## src/rtl/serial_operand_feeder.sv

```systemverilog
// rtl/serial_operand_feeder.sv - debounced step/clear keys feeding two operands out bit-serially, LSB first
module serial_operand_feeder #(
    parameter int WIDTH           = 5,
    parameter int DEBOUNCE_CYCLES = 500000
) (
    input  logic       MAX10_CLK1_50,
    input  logic       reset,
    input  logic [1:0] KEY,
    input  logic [9:0] SW,
    output logic       a,
    output logic       b,
    output logic       first,
    output logic       bit_valid,
    output logic [2:0] bit_idx,
    output logic       busy,
    output logic       done,
    output logic       clear_pulse
);

    localparam int              CNT_W     = (DEBOUNCE_CYCLES > 1) ? $clog2(DEBOUNCE_CYCLES) : 1;
    localparam logic [CNT_W-1:0] CNT_LAST = CNT_W'(DEBOUNCE_CYCLES - 1);
    localparam logic [2:0]      IDX_LAST  = 3'(WIDTH - 1);
    localparam logic [2:0]      IDX_CARRY = 3'(WIDTH);

    typedef enum logic [1:0] {IDLE, SHIFT, FLUSH, DONE} state_t;

    logic [1:0]            sync1_q, sync2_q;
    logic [1:0]            stable_q, stable_d;
    logic [1:0]            press_q, press_d;
    logic [1:0][CNT_W-1:0] cnt_q, cnt_d;

    state_t                state_q;
    logic [WIDTH-1:0]      op_a_q, op_b_q;
    logic                  a_q, b_q, first_q, bit_valid_q, busy_q, done_q, clear_pulse_q;
    logic [2:0]            bit_idx_q;
    logic [2:0]            idx_next;
    logic                  step_press, clear_press;

    // A key only flips after DEBOUNCE_CYCLES consecutive samples disagree with the stable value
    always_comb begin
        stable_d = stable_q;
        press_d  = '0;
        for (int k = 0; k < 2; k++) begin
            cnt_d[k] = '0;
            if (sync2_q[k] != stable_q[k]) begin
                if (cnt_q[k] == CNT_LAST) begin
                    stable_d[k] = sync2_q[k];
                    press_d[k]  = stable_q[k];
                end else begin
                    cnt_d[k] = cnt_q[k] + 1'b1;
                end
            end
        end
    end

    always_ff @(posedge MAX10_CLK1_50) begin
        if (reset) begin
            sync1_q  <= 2'b11;
            sync2_q  <= 2'b11;
            stable_q <= 2'b11;
            cnt_q    <= '0;
            press_q  <= '0;
        end else begin
            sync1_q  <= KEY;
            sync2_q  <= sync1_q;
            stable_q <= stable_d;
            cnt_q    <= cnt_d;
            press_q  <= press_d;
        end
    end

    assign step_press  = press_q[1];
    assign clear_press = press_q[0];
    assign idx_next    = bit_idx_q + 3'd1;

    always_ff @(posedge MAX10_CLK1_50) begin
        if (reset) begin
            state_q       <= IDLE;
            op_a_q        <= '0;
            op_b_q        <= '0;
            a_q           <= 1'b0;
            b_q           <= 1'b0;
            first_q       <= 1'b0;
            bit_valid_q   <= 1'b0;
            bit_idx_q     <= 3'd0;
            busy_q        <= 1'b0;
            done_q        <= 1'b0;
            clear_pulse_q <= 1'b0;
        end else begin
            bit_valid_q   <= 1'b0;
            clear_pulse_q <= 1'b0;
            if (clear_press) begin
                state_q       <= IDLE;
                clear_pulse_q <= 1'b1;
                a_q           <= 1'b0;
                b_q           <= 1'b0;
                first_q       <= 1'b0;
                bit_idx_q     <= 3'd0;
                busy_q        <= 1'b0;
                done_q        <= 1'b0;
            end else if (step_press) begin
                case (state_q)
                    IDLE: begin
                        op_a_q      <= SW[WIDTH-1:0];
                        op_b_q      <= SW[2*WIDTH-1:WIDTH];
                        a_q         <= SW[0];
                        b_q         <= SW[WIDTH];
                        first_q     <= 1'b1;
                        bit_idx_q   <= 3'd0;
                        bit_valid_q <= 1'b1;
                        busy_q      <= 1'b1;
                        done_q      <= 1'b0;
                        state_q     <= (WIDTH == 1) ? FLUSH : SHIFT;
                    end
                    SHIFT: begin
                        a_q         <= op_a_q[idx_next];
                        b_q         <= op_b_q[idx_next];
                        first_q     <= 1'b0;
                        bit_idx_q   <= idx_next;
                        bit_valid_q <= 1'b1;
                        if (idx_next == IDX_LAST) begin
                            state_q <= FLUSH;
                        end
                    end
                    FLUSH: begin
                        // Extra all-zero bit lets the consumer shift out its final carry
                        a_q         <= 1'b0;
                        b_q         <= 1'b0;
                        first_q     <= 1'b0;
                        bit_idx_q   <= IDX_CARRY;
                        bit_valid_q <= 1'b1;
                        busy_q      <= 1'b0;
                        done_q      <= 1'b1;
                        state_q     <= DONE;
                    end
                    DONE: begin
                    end
                    default: state_q <= IDLE;
                endcase
            end
        end
    end

    assign a           = a_q;
    assign b           = b_q;
    assign first       = first_q;
    assign bit_valid   = bit_valid_q;
    assign bit_idx     = bit_idx_q;
    assign busy        = busy_q;
    assign done        = done_q;
    assign clear_pulse = clear_pulse_q;

endmodule

```

## config.mk

```make
export PLATFORM = ihp-sg13g2
export DESIGN_NAME = serial_operand_feeder
export DESIGN_NICKNAME = d
export VERILOG_FILES = /design/src/rtl/serial_operand_feeder.sv
export SDC_FILE = /design/constraint.sdc
export NUM_CORES = 1
export LEC_CHECK = 0
export BUFFER_PORTS_ARGS = -buffer_cell sg13g2_buf_2
export CORE_MARGIN = 18
export CORE_UTILIZATION = 29
export DETAILED_ROUTE_END_ITERATION = 16
export GPL_ROUTABILITY_DRIVEN = 0
export PLACE_DENSITY = 0.54
export SLEW_MARGIN = 20
export SYNTH_ARGS = -nofsm -noshare
export SYNTH_HDL_FRONTEND = slang
export SYNTH_SLANG_ARGS = --single-unit
```

## constraint.sdc

```tcl
create_clock -name MAX10_CLK1_50 -period 3.27 [get_ports MAX10_CLK1_50]
set_input_delay 0 -clock MAX10_CLK1_50 [delete_from_list [all_inputs] [get_ports MAX10_CLK1_50]]
set_output_delay 0 -clock MAX10_CLK1_50 [all_outputs]
set_load 0.05 [all_outputs]
```

==> metrics.cfg <==
[layout]
final_nets=473
num_antenna_cells=0
layout.cells.non_filler=469
drive_above_1_share_pct=9.59
fillers=1252
syn_to_final_growth_pct=28.5
fin_util_pct=38.5

[timing]
fmax_mhz=719
maxSlewViolCount=0
whs_ns=0.239
tns_ns=0
fin_skew_ns=0.00285
max-slew-margin-rel_pct=83.7
drv_fanout=1
max_slew.worst_pin.slew_ns=0.409
layout_min_cycle_time_ns=1.39
setup_viol=0
fin_crit_sh_pct=42.5
grt_setup_unrepaired=no
hold_viol_final=0

[drt]
remaining_drc_errors=0
drt_iter0_drc=121
final_antenna_net_count=0
drt_pass1_iterations=4
viasPerCell=5.46
totalWireLength_mm=9.13
dr_total_vias=2559
wl_per_cell_um=19.5

[placement]
post-dp-hpwl_mm=6.61
portBuffers=23
dp.cells=427

[outcome]
violations=fanout limit
status=finished, violations left

[power_and_ir_drop]
p_int_w=0.00188
power_frac_comb_pct=1.5
powerDensity_nw_per_um2=283
ir_drop_mv=18.4
p_sw_w=0.000312
swShare_pct=14.2
seqPwrFrac_pct=51.2
clkPwrFrac_pct=47.2
p_leak_nw=811

[clocking]
cts.sinks=68
cts.repair.resized=0
ctsHoldBuffers=13
clock_latency_ns=0.29
cts_tree=built
clkTransAtPathRegs_ns=0.03
clockBufferDepth=2
cts_max_level=4
cts-root-buf=buf_8
postCtsSetupBuffers=0
cts_buffers=17

[grt]
top_usage_layer=Metal2
metal4_usage_pct=0.110
grt_pass1_wl_mm=15.2
grt-ovfl-total=0
grt_max_degree=17
metal2_usage_pct=9.85
metal3_usage_pct=6.37
grt_pass1_vias=2656
grt_usage_pct=3.98
antenna_found_initial=0

[synth]
synthesis.instances=335
synth_area_um2=6020
ys_types=34
ys_seq_elements=68
ys_warn_count=1
avgSynthCellArea_um2=18.0
ys_seq_area_share_pct=55.4
ys.flop_type=dfrbpq_1

[setup_path]
critPathRequiredTime_ns=3.44
cp.arrival_ns=1.56
end_kind=flop
startpoint=cnt_q[0]
ff2ff_path_depth=5
crit_path_max_fanout=8
r2r-start=cnt_q[0]
critPathKind=flop to flop
startpoint_type=flop

[min_path]
min-delay-start=reset
hp-class=input pin to flop
hold_depth=3

[run]
drv_cap=0

[floorplan]
initial_core_util_pct=30.0
nWellTaps=0
rows=37
die_area_um2=32400
core_area_um2=20100
boundaryPins=24
fp.dieH_um=180
fp.dieW_um=180

-- final cells by class --
type	count	area [µm²]	share of cell area (%)
Sequential cell	68	3330	43.1
Multi-Input combinational cell	237	2470	31.9
Clock buffer	17	749	9.69
Timing Repair Buffer	53	544	7.04
Tie cell	68	494	6.38
Inverter	14	76.2	0.986
Clock inverter	12	65.3	0.845
-- flip-flops by register name, indices dropped and copies added (netlist names), 2 cells and up --
register,count
press_q,2
sync2_q,2
state_q,2
op_a_q,5
op_b_q,5
cnt_q,38
stable_q,2
bit_idx,3
sync1_q,2
-- routing by layer --
metal	part of all wire (%)	wire length [µm]
Metal2	54	4950
Metal3	44	4040
Metal4	1.6	142
Metal5	0	0
-- worst paths after layout --
check | slack, ns | endpoint
max | 1.88 | stable_q[0]
max reg2reg | 1.88 | stable_q[0]
min | 0.24 | op_b_q[0]
min reg2reg | 0.28 | sync2_q[1]
-- cells in the final DEF (no fill, tap or decap), types with 3 or more instances in the layout --
cell           netlist  final
dfrbpq_1            68     68
tiehi                1     68
nor2_1              32     32
nand2_1             31     31
inv_1               14     26
xnor2_1             24     24
nor3_1              24     24
buf_2                4     23
a21oi_1             22     22
buf_1               10     17
buf_16               0     16
nor4_1              14     14
nand4_1             13     13
nand3_1             13     13
dlygate4sd3_1        0     13
or2_1               10     10
o21ai_1             10     10
xor2_1              10     10
or4_1                4      4
or3_1                3      3
a22oi_1              3      3
a221oi_1             3      3
and3_1               3      3
-- critical path: stages (launching register included) --
cell and delay [ns]:
dfrbpq_1 0.23, and4_2 0.24, nand2_2 0.08, nor4_2 0.31, buf_1 0.22, mux2_2 0.20
-- Yosys cell counts, types with 3 or more instances --
cell type | count | area, µm²
a21oi_1 | 22 | 200
a221oi_1 | 3 | 43.5
a22oi_1 | 3 | 32.5
and3_1 | 3 | 38.1
buf_1 | 10 | 72.6
buf_2 | 4 | 36.3
dfrbpq_1 | 68 | 3330
inv_1 | 14 | 76.2
nand2_1 | 31 | 225
nand3_1 | 13 | 118
nand4_1 | 13 | 142
nor2_1 | 32 | 232
nor3_1 | 24 | 218
nor4_1 | 14 | 152
o21ai_1 | 10 | 90.7
or2_1 | 10 | 90.7
or3_1 | 3 | 38.1
or4_1 | 4 | 58.1
xnor2_1 | 24 | 348
xor2_1 | 10 | 145
-- metrics by stage --
step	instance area [µm²]	setup WS, ns	power (W)
2_1_floorplan	6500	2.03	0.00115
3_5_place_dp	6700	1.90	0.00115
6_report	7730	1.88	0.00219
3_3_place_gp	6700	1.92	0.00115
5_1_grt	7730	1.79	0.00225
4_1_cts	7730	1.90	0.00221
-- power groups by stage --
stage / Combinational [W] / Clock, W / Sequential (W)
global placement: 0.0000226 / 0 / 0.00113
detailed placement: 0.0000228 / 0 / 0.00113
CTS: 0.0000324 / 0.00106 / 0.00112
finish: 0.0000331 / 0.00103 / 0.00112
global route: 0.0000377 / 0.00109 / 0.00112
floorplan: 0.0000144 / 0 / 0.00113
-- logic make-up (layout without fill, tap and decap cells) --
family                    count (synthesis)  in the layout  synth area share (%)
and+or+nand+nor                         160            160                  24.5
xor gates and xnor gates                 34             34                  8.20
buffers and inverters                    29             96                  3.47
AOI/OAI and AO/OA                        38             38                  6.09
muxes                                     5              5                  2.20
DFF                                      68             68                  55.4
other                                     1             68                 0.121
(Power assumes the default switching activity.)
